File: src/rtl/mem_arbiter_if.sv
// ============================================================================
//  Module   : mem_arbiter_if
//  Purpose  : Requester and memory bus bundle for the two-port memory arbiter.
//  Revision : 1.0 - initial release
// ============================================================================
`default_nettype none

interface mem_arbiter_if #(
  parameter int ADDR_WIDTH = 32,
  parameter int DATA_WIDTH = 32
);
  logic                  core_req;
  logic                  core_we;
  logic [ADDR_WIDTH-1:0] core_addr;
  logic [DATA_WIDTH-1:0] core_wdata;
  logic                  core_gnt;
  logic                  core_rvalid;
  logic [DATA_WIDTH-1:0] core_rdata;

  logic                  ext_req;
  logic                  ext_we;
  logic [ADDR_WIDTH-1:0] ext_addr;
  logic [DATA_WIDTH-1:0] ext_wdata;
  logic                  ext_lock;
  logic                  ext_gnt;
  logic                  ext_rvalid;
  logic [DATA_WIDTH-1:0] ext_rdata;

  logic [ADDR_WIDTH-1:0] mem_a;
  logic [DATA_WIDTH-1:0] mem_wd;
  logic                  mem_we;
  logic [DATA_WIDTH-1:0] mem_rd;
  logic                  locked;

  modport slave (
    input  core_req, core_we, core_addr, core_wdata,
    input  ext_req, ext_we, ext_addr, ext_wdata, ext_lock,
    input  mem_rd,
    output core_gnt, core_rvalid, core_rdata,
    output ext_gnt, ext_rvalid, ext_rdata,
    output mem_a, mem_wd, mem_we, locked
  );

  modport master (
    output core_req, core_we, core_addr, core_wdata,
    output ext_req, ext_we, ext_addr, ext_wdata, ext_lock,
    output mem_rd,
    input  core_gnt, core_rvalid, core_rdata,
    input  ext_gnt, ext_rvalid, ext_rdata,
    input  mem_a, mem_wd, mem_we, locked
  );
endinterface

`default_nettype wire

File: src/rtl/mem_arbiter.sv
// ============================================================================
//  Module   : mem_arbiter
//  Purpose  : Round-robin arbiter with external lock sharing one synchronous
//             memory between the core and the external loader port.
//  Revision : 1.0 - initial release
// ============================================================================
`default_nettype none

module mem_arbiter #(
  parameter int ADDR_WIDTH   = 32,
  parameter int DATA_WIDTH   = 32,
  parameter int READ_LATENCY = 1
) (
  input wire            clk,
  input wire            reset,
  mem_arbiter_if.slave  bus
);

  localparam logic c_PORT_CORE = 1'b0;
  localparam logic c_PORT_EXT  = 1'b1;

  typedef enum logic [0:0] {
    ST_UNLOCKED = 1'b0,
    ST_LOCKED   = 1'b1
  } lock_state_t;

  if (READ_LATENCY < 1 || READ_LATENCY > 4) begin : g_bad_latency
    $error("mem_arbiter: READ_LATENCY must be in 1..4");
  end

  lock_state_t               r_state;
  logic                      r_last_grant;
  logic [READ_LATENCY-1:0]   r_vld;
  logic [READ_LATENCY-1:0]   r_own;

  logic                      w_core_gnt;
  logic                      w_ext_gnt;
  logic                      w_any_gnt;
  logic                      w_rd_issue;
  logic [ADDR_WIDTH-1:0]     w_mem_a;
  logic [DATA_WIDTH-1:0]     w_mem_wd;

  // While locked the core is shut out entirely; otherwise contention goes
  // to whichever port did not win last time.
  always_comb begin
    w_core_gnt = 1'b0;
    w_ext_gnt  = 1'b0;
    if (r_state == ST_LOCKED) begin
      w_ext_gnt = bus.ext_req;
    end else if (bus.core_req && bus.ext_req) begin
      if (r_last_grant == c_PORT_EXT) begin
        w_core_gnt = 1'b1;
      end else begin
        w_ext_gnt = 1'b1;
      end
    end else begin
      w_core_gnt = bus.core_req;
      w_ext_gnt  = bus.ext_req;
    end
  end

  assign w_any_gnt  = w_core_gnt | w_ext_gnt;
  assign w_rd_issue = (w_core_gnt & ~bus.core_we) | (w_ext_gnt & ~bus.ext_we);
  assign w_mem_a    = w_ext_gnt ? bus.ext_addr  : bus.core_addr;
  assign w_mem_wd   = w_ext_gnt ? bus.ext_wdata : bus.core_wdata;

  assign bus.core_gnt = w_core_gnt;
  assign bus.ext_gnt  = w_ext_gnt;
  assign bus.mem_a    = w_mem_a;
  assign bus.mem_wd   = w_mem_wd;
  assign bus.mem_we   = (w_core_gnt & bus.core_we) | (w_ext_gnt & bus.ext_we);
  assign bus.locked   = (r_state == ST_LOCKED);

  always_ff @(posedge clk or posedge reset) begin
    if (reset) begin
      r_state      <= ST_UNLOCKED;
      r_last_grant <= c_PORT_EXT;
    end else begin
      if (w_any_gnt) begin
        r_last_grant <= w_ext_gnt;
      end
      case (r_state)
        ST_UNLOCKED: if (w_ext_gnt && bus.ext_lock) r_state <= ST_LOCKED;
        ST_LOCKED:   if (!bus.ext_lock)             r_state <= ST_UNLOCKED;
      endcase
    end
  end

  // Owner pipeline mirrors the memory's read latency so each returning word
  // is steered to the port that issued it, independent of lock state.
  always_ff @(posedge clk or posedge reset) begin
    if (reset) begin
      r_vld <= '0;
      r_own <= '0;
    end else begin
      r_vld[0] <= w_rd_issue;
      r_own[0] <= w_ext_gnt;
      for (int i = 1; i < READ_LATENCY; i++) begin
        r_vld[i] <= r_vld[i-1];
        r_own[i] <= r_own[i-1];
      end
    end
  end

  assign bus.core_rvalid = r_vld[READ_LATENCY-1] & ~r_own[READ_LATENCY-1];
  assign bus.ext_rvalid  = r_vld[READ_LATENCY-1] &  r_own[READ_LATENCY-1];
  assign bus.core_rdata  = bus.mem_rd;
  assign bus.ext_rdata   = bus.mem_rd;

endmodule

`default_nettype wire

File: src/flat_wrapper.sv
// flat-port wrapper written by rule: the top's interface ports become plain ports
module mem_arbiter_flat 
#(
  parameter int ADDR_WIDTH   = 32,
  parameter int DATA_WIDTH   = 32,
  parameter int READ_LATENCY = 1
)
  (clk, reset, bus_core_req, bus_core_we, bus_core_addr, bus_core_wdata, bus_ext_req, bus_ext_we, bus_ext_addr, bus_ext_wdata, bus_ext_lock, bus_mem_rd, bus_core_gnt, bus_core_rvalid, bus_core_rdata, bus_ext_gnt, bus_ext_rvalid, bus_ext_rdata, bus_mem_a, bus_mem_wd, bus_mem_we, bus_locked);
  mem_arbiter_if #(.ADDR_WIDTH(ADDR_WIDTH), .DATA_WIDTH(DATA_WIDTH)) bus_i ();
  input wire clk;
  input wire reset;
  input wire logic [$bits(bus_i.core_req)-1:0] bus_core_req;
  input wire logic [$bits(bus_i.core_we)-1:0] bus_core_we;
  input wire logic [$bits(bus_i.core_addr)-1:0] bus_core_addr;
  input wire logic [$bits(bus_i.core_wdata)-1:0] bus_core_wdata;
  input wire logic [$bits(bus_i.ext_req)-1:0] bus_ext_req;
  input wire logic [$bits(bus_i.ext_we)-1:0] bus_ext_we;
  input wire logic [$bits(bus_i.ext_addr)-1:0] bus_ext_addr;
  input wire logic [$bits(bus_i.ext_wdata)-1:0] bus_ext_wdata;
  input wire logic [$bits(bus_i.ext_lock)-1:0] bus_ext_lock;
  input wire logic [$bits(bus_i.mem_rd)-1:0] bus_mem_rd;
  output wire logic [$bits(bus_i.core_gnt)-1:0] bus_core_gnt;
  output wire logic [$bits(bus_i.core_rvalid)-1:0] bus_core_rvalid;
  output wire logic [$bits(bus_i.core_rdata)-1:0] bus_core_rdata;
  output wire logic [$bits(bus_i.ext_gnt)-1:0] bus_ext_gnt;
  output wire logic [$bits(bus_i.ext_rvalid)-1:0] bus_ext_rvalid;
  output wire logic [$bits(bus_i.ext_rdata)-1:0] bus_ext_rdata;
  output wire logic [$bits(bus_i.mem_a)-1:0] bus_mem_a;
  output wire logic [$bits(bus_i.mem_wd)-1:0] bus_mem_wd;
  output wire logic [$bits(bus_i.mem_we)-1:0] bus_mem_we;
  output wire logic [$bits(bus_i.locked)-1:0] bus_locked;
  assign bus_i.core_req = bus_core_req;
  assign bus_i.core_we = bus_core_we;
  assign bus_i.core_addr = bus_core_addr;
  assign bus_i.core_wdata = bus_core_wdata;
  assign bus_i.ext_req = bus_ext_req;
  assign bus_i.ext_we = bus_ext_we;
  assign bus_i.ext_addr = bus_ext_addr;
  assign bus_i.ext_wdata = bus_ext_wdata;
  assign bus_i.ext_lock = bus_ext_lock;
  assign bus_i.mem_rd = bus_mem_rd;
  assign bus_core_gnt = bus_i.core_gnt;
  assign bus_core_rvalid = bus_i.core_rvalid;
  assign bus_core_rdata = bus_i.core_rdata;
  assign bus_ext_gnt = bus_i.ext_gnt;
  assign bus_ext_rvalid = bus_i.ext_rvalid;
  assign bus_ext_rdata = bus_i.ext_rdata;
  assign bus_mem_a = bus_i.mem_a;
  assign bus_mem_wd = bus_i.mem_wd;
  assign bus_mem_we = bus_i.mem_we;
  assign bus_locked = bus_i.locked;
  mem_arbiter #(.ADDR_WIDTH(ADDR_WIDTH), .DATA_WIDTH(DATA_WIDTH), .READ_LATENCY(READ_LATENCY)) u_core (.clk(clk), .reset(reset), .bus(bus_i));
endmodule
File: config.mk
export PLATFORM = ihp-sg13g2
export DESIGN_NAME = mem_arbiter_flat
export DESIGN_NICKNAME = d
export VERILOG_FILES = /design/src/rtl/mem_arbiter_if.sv /design/src/rtl/mem_arbiter.sv /design/src/flat_wrapper.sv
export SDC_FILE = /design/constraint.sdc
export NUM_CORES = 1
export LEC_CHECK = 0
export BUFFER_PORTS_ARGS = -buffer_cell sg13g2_buf_1
export CAP_MARGIN = 20
export CORE_MARGIN = 24
export CORE_UTILIZATION = 25
export CTS_CLUSTER_DIAMETER = 150
export CTS_CLUSTER_SIZE = 8
export DETAILED_ROUTE_END_ITERATION = 6
export GPL_ROUTABILITY_DRIVEN = 0
export GPL_TIMING_DRIVEN = 0
export HOLD_SLACK_MARGIN = 0.12
export PLACE_DENSITY = 0.74
export SKIP_CTS_REPAIR_TIMING = 1
export SYNTH_ARGS = -nofsm -noshare
export SYNTH_HDL_FRONTEND = slang
export SYNTH_SLANG_ARGS = --single-unit
export TNS_END_PERCENT = 5
File: constraint.sdc
create_clock -name clk -period 1.46 [get_ports clk]
set_input_delay 0.292 -clock clk [delete_from_list [all_inputs] [get_ports clk]]
set_output_delay 0.292 -clock clk [all_outputs]
set_load 0.005 [all_outputs]
# Yosys cells after proc, flatten, opt, wreduce, memory -nomap -nowiden
# Index checks and enable logic that the tools add are counted.
[word_totals] register_bits=4 output_inout_bits=134 elab_cells=30
[classes] muxes=11 bitwise_logic=13 n_reduce_logical=2
[ops] op="$mux 32" count=2
[ops] op="$mux 1" count=8
[ops] op="$and 1x1->1" count=6
[ops] op="$not 1->1" count=4
[ops] op="$or 1x1->1" count=3
[ops] op="$logic_and 1x1->1" count=2
[ops] op="$pmux 1 s2" count=1

# Depth between registers and ports, before layout
# Gate-level depths: netlist of run 1.
[logic_depth] depth_word=6 ltp_mapped=6

# Worst setup path after synthesis of run 1
# OpenSTA, ideal clock, no wires.
[synth_path] path_type="input to output" startpoint="in bus_core_req" endpoint="out bus_mem_a[10]" t_arrival_ns=0.881 setup_slack_ns=0.287 cell_stages=6 path_buffers=3 cell_sequence="nand2b_2 o21ai_1 buf_4 buf_16 buf_16 mux2_1"
[synth_between] elab_chain_len=4
[synth_rtl] item="from (decl)" line="flat_wrapper.sv:12" text="input wire logic [$bits(bus_i.core_req)-1:0] bus_core_req;"
[synth_rtl] item="$logic_and 1x1->1" line="mem_arbiter.sv:50" text="end else if (bus.core_req && bus.ext_req) begin"
[synth_rtl] item="$mux 1" line="mem_arbiter.sv:50"
[synth_rtl] item="$mux 1" line="mem_arbiter.sv:48" text="if (r_state == ST_LOCKED) begin"
[synth_rtl] item="$mux 32" line="mem_arbiter.sv:64" text="assign w_mem_a = w_ext_gnt ? bus.ext_addr : bus.core_addr;"
[synth_rtl] item="to (decl)" line="flat_wrapper.sv:28" text="output wire logic [$bits(bus_i.mem_a)-1:0] bus_mem_a;"
# No other way between the ends.

# Final worst setup path of run 1
[layout_path] startpoint="reg u_core.r_last_grant" endpoint="out bus_mem_a[21]"
[layout_between] elab_chain_len=4
[layout_rtl] item="from (decl)" line="mem_arbiter.sv:32" text="logic r_last_grant;"
[layout_rtl] item="from (signal assigned)" line="mem_arbiter.sv:77" text="r_last_grant <= c_PORT_EXT;"
[layout_rtl] item="from (signal assigned)" line="mem_arbiter.sv:80" text="r_last_grant <= w_ext_gnt;"
[layout_rtl] item="$mux 1" line="mem_arbiter.sv:51" text="if (r_last_grant == c_PORT_EXT) begin"
[layout_rtl] item="$mux 1" line="mem_arbiter.sv:50"
[layout_rtl] item="$mux 1" line="mem_arbiter.sv:48"
[layout_rtl] item="$mux 32" line="mem_arbiter.sv:64"
# No other way between the ends.

==> flow_metrics.tcl, run 1 <==
set metrics [dict create \
    mappedNetlistNets 326 \
    critPathCaptureType "output port" \
    number_of_max_fanout_violations_in_the_final_report 0 \
    slew_viol_final 0 \
    synthesized_area_fraction_occupied_by_and_or_nand_nor_cells_pct 4.476 \
    ys_seq_area_share_pct 8.633 \
    remaining_antenna_violation_count_after_routing 0 \
    failed_checks "setup timing" \
    clock_power_share_pct 10.8 \
    critical_path_depth 9 \
    timing.critical_path.slowest_cell_delay_ps 180 \
    final_nets 616 \
    wire_length_of_the_first_global_routing_pass_microns 17100 \
    cpLargestDelayFamily "buffers and inverters" \
    drt-pass1-iter-count 4 \
    setup_viol 48 \
    vias 1949 \
    place.port_buffers 268 \
    timing.rr.end "u_core.r_own" \
    final.hold.worst_slack_ps 293.7 \
    core_area_sq_um 8622 \
    cts_tree "done" \
    start_util_pct 26.33 \
    clock_tree.htree_level_count 1 \
    global_route.usage.total_pct 8.228 \
    r2r.worst_path.cells 8 \
    mean_syn_cell_area_sq_um 14.28 \
    synth.cell_area_sq_um 2270 \
    netSwitchingPower_uw 271.8 \
    num_rows 24 \
    fin_setup_tns_ps -1033 \
    max_slew_margin_pct 96.07 \
    synth-seq-cells 4 \
    synthesis.yosys.warnings 1 \
    synth-compound-area-share_pct 1.998 \
    seq_area_sq_um 197.8 \
    clk_path_buf_depth 2 \
    critical_path_class "reg -> out" \
    antenna_cells 0 \
    static-leakage-power_nw 280.7 \
    critical_path_required_ps 1170 \
    first_global_vias 1877 \
    post_synth_mux_area_share_pct 51.72 \
    final_layout_size_suffix_gt1_share_pct 12.08 \
    timing.critical_path.slowest_stage_cell "sg13g2_dfrbpq_2" \
    cts_num_sinks 4 \
    power.share.combinational_pct 71.3 \
    fp.dieW_microns 143.3 \
    ir_drop_v 0.003442 \
    final_critical_delay_including_setup_and_external_delays_ps 1498 \
    final-instance-count-excl-fill 447 \
    status "finished with violations" \
    finalWorstSetupSlack_ps -37.93 \
    critical_path.endpoint "bus_mem_a[21]" \
    vias_per_cell 4.360 \
    number_of_buffer_and_inverter_instances_along_the_worst_setup_path 6 \
    die_area_sq_um 20530 \
    final_cell_mix "sg13g2_buf_1, sg13g2_mux2_1, sg13g2_buf_2" \
    post-route-drc-count 0 \
    syn_inst 159 \
    cts_made_buffers 3 \
    xor_xnor_fraction_of_synth_area_pct 0 \
    internal-power_uw 668.2 \
    multi_input_comb_area_sq_um 1321 \
    skew_ps 0.03252 \
    synth_cell_type_count 16 \
    setup.reg_to_reg.worst_slack_ps 500 \
    tapcells 0 \
    root_buffer "sg13g2_buf_4" \
    dr.first_iter.drc_count 62 \
    ios 301 \
    share_seq_of_total_power_pct 17.9 \
    layout.filler_cells 531 \
    worst_slew_pin_slew_ps 98.50 \
    area_growth_pct 104.4 \
    arrival_ps 1210 \
    wl_microns 14240 \
    critical_path.cell_chain "nand2b_2, o21ai_1, buf_4, buf_16, buf_16, buf_16, buf_16, mux2_1, buf_2" \
    worst_hold_path_type "in -> reg" \
    pwr_density_cell_nw_per_um2 202.7 \
    max_cap_viol 0 \
    placed_wire_length_estimate_after_detailed_placement_microns 13440 \
    wl_per_cell_microns 31.86 \
    timing.critical_path.from "u_core.r_last_grant" \
    maxClockFrequency_mhz 667.6 \
    largest_family_of_logic_cells_by_synthesized_area "multiplexers" \
    cts.reportedPaths.clkPinSlew_ps 30 \
    floorplan.die.height_microns 143.3 \
    start_kind "flip-flop" \
    cp_common_cell "sg13g2_buf_16" \
    layout_commonest_cell "sg13g2_buf_1" \
    period_share_pct 102.6 \
    rr_startpoint "u_core.r_last_grant" \
    initial_antenna_violation_count 0 \
    rsz0062_at_grt "yes" \
    netSwitchingFraction_pct 28.90 \
    clk-insertion-delay-late_ps 150 \
    grt-ovfl-total 0 \
    dpl.cell_count 434 \
    maximum_number_of_pins_on_one_net_before_global_route_repair 9 \
    hold_violations 0 \
    maximum_net_fanout_on_the_critical_path 8 \
]
[state kept, by name, summed over array words and instances, names as in the netlist]
signal,count
u_core.bus.locked,1
u_core.r_last_grant,1
u_core.r_own,1
u_core.r_vld,1
[worst reg2reg max path, stage by stage, from the launching register on]
cell	delay [ps]
sg13g2_dfrbpq_2	180
sg13g2_nand2b_2	100
sg13g2_o21ai_1	110
sg13g2_buf_4	130
sg13g2_buf_16	70
sg13g2_buf_16	70
sg13g2_buf_16	70
sg13g2_buf_16	70
sg13g2_inv_1	30
[through the flow]
| stage | setup WS, ps | utilization [%] | power (mW) | instance area [sq um] |
|---|---|---|---|---|
| 2_1_floorplan | 287.1 | - | 0.4866 | 2270 |
| 3_3_place_gp | 64.88 | 48.88 | 0.7411 | 4215 |
| 3_5_place_dp | -617.3 | 49.47 | 0.7616 | 4266 |
| 4_1_cts | -656.6 | 49.98 | 0.8664 | 4309 |
| 5_1_grt | -110.7 | 53.81 | 1.004 | 4639 |
| 6_report | -37.93 | 53.81 | 0.9402 | 4639 |
[logic make-up (layout without fill, tap and decap cells)]
logic type      Yosys count  in the layout
compound gates            5              5
buf+inv                  76            364
flops                     4              4
mux                      64             64
simple gates             10             10
[final cells by class]
cell class,instances,share of cell area (%)
Timing Repair Buffer,285,50.10
Multi-Input combinational cell,79,28.47
Buffer,72,15.76
Sequential cell,4,4.263
Clock buffer,3,0.9386
Inverter,4,0.4693
[how the worst min path moves through the flow]
stage	endpoint	start	cells past startpoint	slack [ps]
after floorplan	u_core.r_last_grant	u_core.r_last_grant	2	270
after global placement	u_core.r_last_grant	u_core.r_last_grant	2	290
after detailed placement	u_core.r_last_grant	u_core.r_last_grant	2	300
after CTS	u_core.bus.locked	bus_ext_lock	2	290
after global routing	u_core.bus.locked	bus_ext_lock	2	290
final	u_core.bus.locked	bus_ext_lock	2	290
[synth_stat cells]
| cell type | number | area share, % |
|---|---|---|
| sg13g2_buf_8 | 3 | 3.1 |
| sg13g2_buf_1 | 64 | 20 |
| sg13g2_nand2b_2 | 1 | 0.64 |
| sg13g2_nor2_1 | 1 | 0.32 |
| sg13g2_or3_1 | 2 | 1.1 |
| sg13g2_dfrbpq_1 | 4 | 8.6 |
| sg13g2_o21ai_1 | 4 | 1.6 |
| sg13g2_buf_4 | 1 | 0.64 |
| sg13g2_inv_1 | 4 | 0.96 |
| sg13g2_mux2_1 | 57 | 46 |
| sg13g2_and2_1 | 2 | 0.80 |
| sg13g2_mux2_2 | 7 | 6.2 |
| sg13g2_buf_16 | 4 | 8.0 |
| sg13g2_nor2b_1 | 2 | 0.80 |
| sg13g2_a21oi_1 | 1 | 0.40 |
| sg13g2_nand2b_1 | 2 | 0.80 |
[per-layer routing]
layer	vias to the layer above	part of all wire, %	routed length, microns	track usage, %
Metal4	0	0.65	93	0
Metal1	1057	-	-	-
Metal2	870	54	7710	20.53
Metal5	-	0	0	0
Metal3	22	45	6437	13.21
[power by group through the flow]
stage | clock network [mW] | registers [mW] | logic (mW)
2_1_floorplan | 0 | 0.168 | 0.319
3_3_place_gp | 0 | 0.169 | 0.572
6_report | 0.102 | 0.169 | 0.670
4_1_cts | 0.104 | 0.168 | 0.594
3_5_place_dp | 0 | 0.169 | 0.592
5_1_grt | 0.111 | 0.169 | 0.723
(Power assumes the default switching activity.)
==> inputs of run 2 (changes only) <==
--- a/config.mk
+++ b/config.mk
@@ -5,17 +5,17 @@
 export SDC_FILE = /design/constraint.sdc
 export NUM_CORES = 1
 export LEC_CHECK = 0
-export BUFFER_PORTS_ARGS = -buffer_cell sg13g2_buf_1
 export CAP_MARGIN = 20
 export CORE_MARGIN = 24
 export CORE_UTILIZATION = 25
 export CTS_CLUSTER_DIAMETER = 150
 export CTS_CLUSTER_SIZE = 8
 export DETAILED_ROUTE_END_ITERATION = 6
+export DONT_BUFFER_PORTS = 1
 export GPL_ROUTABILITY_DRIVEN = 0
 export GPL_TIMING_DRIVEN = 0
 export HOLD_SLACK_MARGIN = 0.12
-export PLACE_DENSITY = 0.74
+export PLACE_DENSITY = 0.35
 export SKIP_CTS_REPAIR_TIMING = 1
 export SYNTH_ARGS = -nofsm -noshare
 export SYNTH_HDL_FRONTEND = slang
==> flow_metrics.tcl, run 2 (synthesized netlist as in run 1, its figures left out) <==
set metrics [dict create \
    cts_tree "done" \
    wl_per_cell_microns 68.39 \
    final_layout_size_suffix_gt1_share_pct 16.76 \
    first_global_vias 1104 \
    hold_violations 0 \
    ios 301 \
    netSwitchingPower_uw 199.5 \
    layout.filler_cells 581 \
    vias_per_cell 5.879 \
    grt-ovfl-total 0 \
    post-route-drc-count 0 \
    max_slew_margin_pct 94.35 \
    placed_wire_length_estimate_after_detailed_placement_microns 11270 \
    num_rows 24 \
    fp.dieW_microns 143.3 \
    remaining_antenna_violation_count_after_routing 0 \
    dr.first_iter.drc_count 41 \
    cts_made_buffers 3 \
    vias 1017 \
    ir_drop_v 0.002410 \
    detailed_routing_wirelength_on_metal2_microns 5770 \
    internal-power_uw 514.9 \
    worst_hold_path_type "in -> reg" \
    wl_microns 11830 \
    final_critical_delay_including_setup_and_external_delays_ps 1411 \
    skew_ps 0.08749 \
    final_cell_mix "sg13g2_buf_1, sg13g2_mux2_1, sg13g2_buf_8" \
    start_util_pct 26.33 \
    worst_slew_pin_slew_ps 141.6 \
    tapcells 0 \
    cts.reportedPaths.clkPinSlew_ps 30 \
    finalWorstSetupSlack_ps 49.07 \
    floorplan.die.height_microns 143.3 \
    final_core_utilization_pct 29.88 \
    clk_path_buf_depth 2 \
    clk-insertion-delay-late_ps 150 \
    netSwitchingFraction_pct 27.91 \
    critical_path_class "reg -> out" \
    clock_tree.htree_level_count 1 \
    routed-wl-metal4_microns 67 \
    dp_worst_setup_slack_ps -66.07 \
    start_kind "flip-flop" \
    period_share_pct 96.64 \
    clock_power_share_pct 14.3 \
    rsz0062_at_grt "yes" \
    power.share.combinational_pct 61.9 \
    dpl.cell_count 161 \
    initial_antenna_violation_count 0 \
    place.port_buffers 0 \
    multi_input_comb_area_sq_um 1321 \
    cts_num_sinks 4 \
    critical_path_required_ps 1170 \
    root_buffer "sg13g2_buf_4" \
    global_route.usage.total_pct 6.730 \
    layout_commonest_cell "sg13g2_buf_1" \
    seq_area_sq_um 197.8 \
    share_seq_of_total_power_pct 23.8 \
    arrival_ps 1120 \
    final.hold.worst_slack_ps 220.2 \
    max_cap_viol 0 \
    critPathCaptureType "output port" \
    slew_viol_final 0 \
    number_of_max_fanout_violations_in_the_final_report 0 \
    antenna_cells 0 \
    final-instance-count-excl-fill 173 \
    setup_viol 0 \
    wire_length_of_the_first_global_routing_pass_microns 13790 \
    die_area_sq_um 20530 \
    setup.reg_to_reg.worst_slack_ps 490 \
    pwr_density_cell_nw_per_um2 277.4 \
    final_nets 342 \
    area_growth_pct 13.51 \
    status "completed" \
    core_area_sq_um 8622 \
    maximum_number_of_pins_on_one_net_before_global_route_repair 11 \
    maxClockFrequency_mhz 708.8 \
    static-leakage-power_nw 399.8 \
    maximum_net_fanout_on_the_critical_path 8 \
    metal3WireLength_microns 5987 \
    drt-pass1-iter-count 4 \
]
run 2: area by class of cell:
class                      instances  share of cell area, %
buffer                            72                  28.38
clock buffer                       3                  1.690
timing repair buffer              11                  10.14
sequential                         4                  7.676
multi-input combinational         79                  51.27
inverter                           4                 0.8451
run 2: through the flow:
step	TNS (ps)	instance area (sq um)	total power, mW
after global placement	0	2270	0.5621
after floorplan	0	2270	0.4866
after CTS	-2919	2328	0.6637
after detailed placement	-432.9	2284	0.5587
after global routing	-153.2	2576	0.7526
final	0	2576	0.7148
run 2: critical path, stage by stage (launching register included):
cell and delay, ps:
sg13g2_dfrbpq_2 180, sg13g2_nand2b_2 110, sg13g2_o21ai_1 90, sg13g2_buf_4 130, sg13g2_buf_16 80, sg13g2_buf_16 70
sg13g2_buf_16 60, sg13g2_buf_16 70, sg13g2_mux2_1 180
run 2: power groups by stage:
| stage | clock, mW | combinational, mW | sequential, mW |
|---|---|---|---|
| after global routing | 0.107 | 0.474 | 0.172 |
| final | 0.102 | 0.443 | 0.170 |
| after global placement | 0 | 0.392 | 0.170 |
| after CTS | 0.104 | 0.391 | 0.169 |
| after floorplan | 0 | 0.319 | 0.168 |
| after detailed placement | 0 | 0.388 | 0.170 |
run 2: per-layer routing:
layer   vias to the layer above  part of all wire (%)  track usage [%]
Metal5                        -                 0.051                0
Metal4                        2                  0.57          0.09166
Metal3                       14                    51            11.82
Metal2                      493                    49            15.38
Metal1                      508                     -                -
run 2: worst paths after layout:
kind | start | end | cells after the start
setup / recovery | u_core.r_last_grant | bus_mem_a[26] | 8
hold / removal | bus_ext_we | u_core.r_vld | 1
setup reg to reg | u_core.r_last_grant | u_core.r_vld | 8
hold reg to reg | u_core.r_last_grant | u_core.r_last_grant | 2
max in group asynchronous | reset | u_core.bus.locked | 1
min in group asynchronous | reset | u_core.r_last_grant | 1
==> inputs of run 3 (changes only) <==
--- a/config.mk
+++ b/config.mk
@@ -13,7 +13,6 @@
 export DETAILED_ROUTE_END_ITERATION = 6
 export DONT_BUFFER_PORTS = 1
 export GPL_ROUTABILITY_DRIVEN = 0
-export GPL_TIMING_DRIVEN = 0
 export HOLD_SLACK_MARGIN = 0.12
 export PLACE_DENSITY = 0.35
 export SKIP_CTS_REPAIR_TIMING = 1
==> flow_metrics.tcl, run 3 (synthesized netlist as in run 1, its figures left out) <==
set metrics [dict create \
    start_kind "flip-flop" \
    clk-insertion-delay-late_ps 150 \
    whs_path_depth 1 \
    r2r.worst_path.cells 5 \
    antenna_cells 0 \
    drt-pass1-iter-count 4 \
    failed_checks "setup timing" \
    grt-ovfl-total 0 \
    min_from "bus_ext_we" \
    place.port_buffers 0 \
    vias_per_cell 7.787 \
    seq_area_sq_um 197.8 \
    start_util_pct 26.33 \
    pwr_density_cell_nw_per_um2 308.6 \
    skew_ps 0.03246 \
    die_area_sq_um 20530 \
    wl_per_cell_microns 76.11 \
    maxClockFrequency_mhz 675.2 \
    first_global_vias 943 \
    dpl.cell_count 98 \
    share_seq_of_total_power_pct 26.4 \
    critical_path.cell_chain "nand2b_2, o21ai_1, buf_2, buf_8, buf_16, buf_16, buf_1, mux2_1" \
    vias 950 \
    tapcells 0 \
    dr.first_iter.drc_count 53 \
    cts_tree "done" \
    timing.rr.end "u_core.r_vld" \
    cp_common_cell "sg13g2_buf_16" \
    fin_setup_tns_ps -69.54 \
    critPathCaptureType "output port" \
    rsz0062_at_grt "yes" \
    global_route.usage.total_pct 5.261 \
    floorplan.die.height_microns 143.3 \
    netSwitchingFraction_pct 26.92 \
    timing.critical_path.from "u_core.r_last_grant" \
    final_nets 291 \
    critical_path_class "reg -> out" \
    wl_microns 9286 \
    fp.dieW_microns 143.3 \
    dp_worst_setup_slack_ps 44.38 \
    rr_startpoint "u_core.r_last_grant" \
    postPlaceCellArea_sq_um 1753 \
    ios 301 \
    wire_length_of_the_first_global_routing_pass_microns 10760 \
    final-instance-count-excl-fill 122 \
    arrival_ps 1190 \
    final_core_utilization_pct 24.22 \
    hold_violations 0 \
    static-leakage-power_nw 425.0 \
    ir_drop_v 0.001187 \
    core_area_sq_um 8622 \
    power.share.combinational_pct 57.7 \
    internal-power_uw 470.6 \
    critical_path_required_ps 1170 \
    cts_num_sinks 4 \
    setup_viol 11 \
    number_of_max_fanout_violations_in_the_final_report 0 \
    status "finished with violations" \
    netSwitchingPower_uw 173.5 \
    layout.filler_cells 593 \
    timing.critical_path.slowest_cell_delay_ps 180 \
    max_cap_viol 0 \
    clock_power_share_pct 15.9 \
    fin_area_sq_um 2088 \
    worst_slew_pin_slew_ps 137.0 \
    layout_commonest_cell "sg13g2_mux2_1" \
    final_cell_mix "sg13g2_mux2_1, sg13g2_buf_1, sg13g2_mux2_2" \
    worst_hold_path_type "in -> reg" \
    remaining_antenna_violation_count_after_routing 0 \
    period_share_pct 101.4 \
    num_rows 24 \
    initial_antenna_violation_count 0 \
    hold_end "u_core.r_vld" \
    root_buffer "sg13g2_buf_4" \
    setup.reg_to_reg.worst_slack_ps 570 \
    multi_input_comb_area_sq_um 1321 \
    maximum_number_of_pins_on_one_net_before_global_route_repair 9 \
    maximum_net_fanout_on_the_critical_path 8 \
    slew_viol_final 0 \
    final_layout_size_suffix_gt1_share_pct 21.31 \
    area_growth_pct -7.994 \
    timing.critical_path.slowest_stage_cell "sg13g2_dfrbpq_2" \
    finalWorstSetupSlack_ps -21.14 \
    final_critical_delay_including_setup_and_external_delays_ps 1481 \
    post-route-drc-count 0 \
    cts_made_buffers 3 \
    placed_wire_length_estimate_after_detailed_placement_microns 8416 \
    cts.reportedPaths.clkPinSlew_ps 30 \
    clk_path_buf_depth 2 \
    max_slew_margin_pct 94.53 \
    clock_tree.htree_level_count 1 \
]
==> run 3: changes by cell type in the layout (fill, tap and decap cells not counted), sizes merged <==
cell and delta:
buf -51
==> run 3: worst max-delay path, delay by kind of cell, from the launching register on <==
| family | cells | cell delay (ps) |
|---|---|---|
| buffers and inverters | 5 | 440 |
| flip-flops | 1 | 180 |
| multiplexers | 1 | 180 |
| AO/OA/AOI/OAI | 1 | 120 |
| AND/OR/NAND/NOR | 1 | 110 |
==> run 3: routing by layer <==
metal	up-vias	global-route usage (%)	wire length [microns]	part of all wire [%]
Metal1	403	-	-	-
Metal2	516	10.38	3865	42
Metal3	31	10.26	5230	56
Metal4	0	0.3896	190	2.0
Metal5	-	0	0	0
==> run 3: area by class of cell <==
type                    count  share of cell area, %
multi-input cells          79                  63.25
flip-flops and latches      4                  9.470
clock buffers               3                  2.085
repair buffers             32                  24.15
inverters                   4                  1.043
==> run 3: through the flow <==
stage,hold slack [ps],power [mW]
after global placement,305.6,0.4843
final,222.1,0.6446
after global routing,219.8,0.6786
after floorplan,273.0,0.4866
after CTS,222.3,0.5884
after detailed placement,305.3,0.4830
==> run 3: worst max path at each step <==
stage	cells past startpoint	slack [ps]	end
after floorplan	6	290	bus_mem_a[10]
after global placement	8	50	bus_mem_a[2]
after detailed placement	8	40	bus_mem_a[5]
after CTS	8	-90	bus_mem_a[5]
after global routing	8	-80	bus_mem_wd[6]
final	8	-20	bus_mem_wd[6]
==> run 3: power by group through the flow <==
stage,clock network [mW],logic [mW],registers [mW]
2_1_floorplan,0,0.319,0.168
3_3_place_gp,0,0.314,0.170
3_5_place_dp,0,0.313,0.170
4_1_cts,0.104,0.315,0.169
5_1_grt,0.113,0.394,0.171
6_report,0.102,0.372,0.170
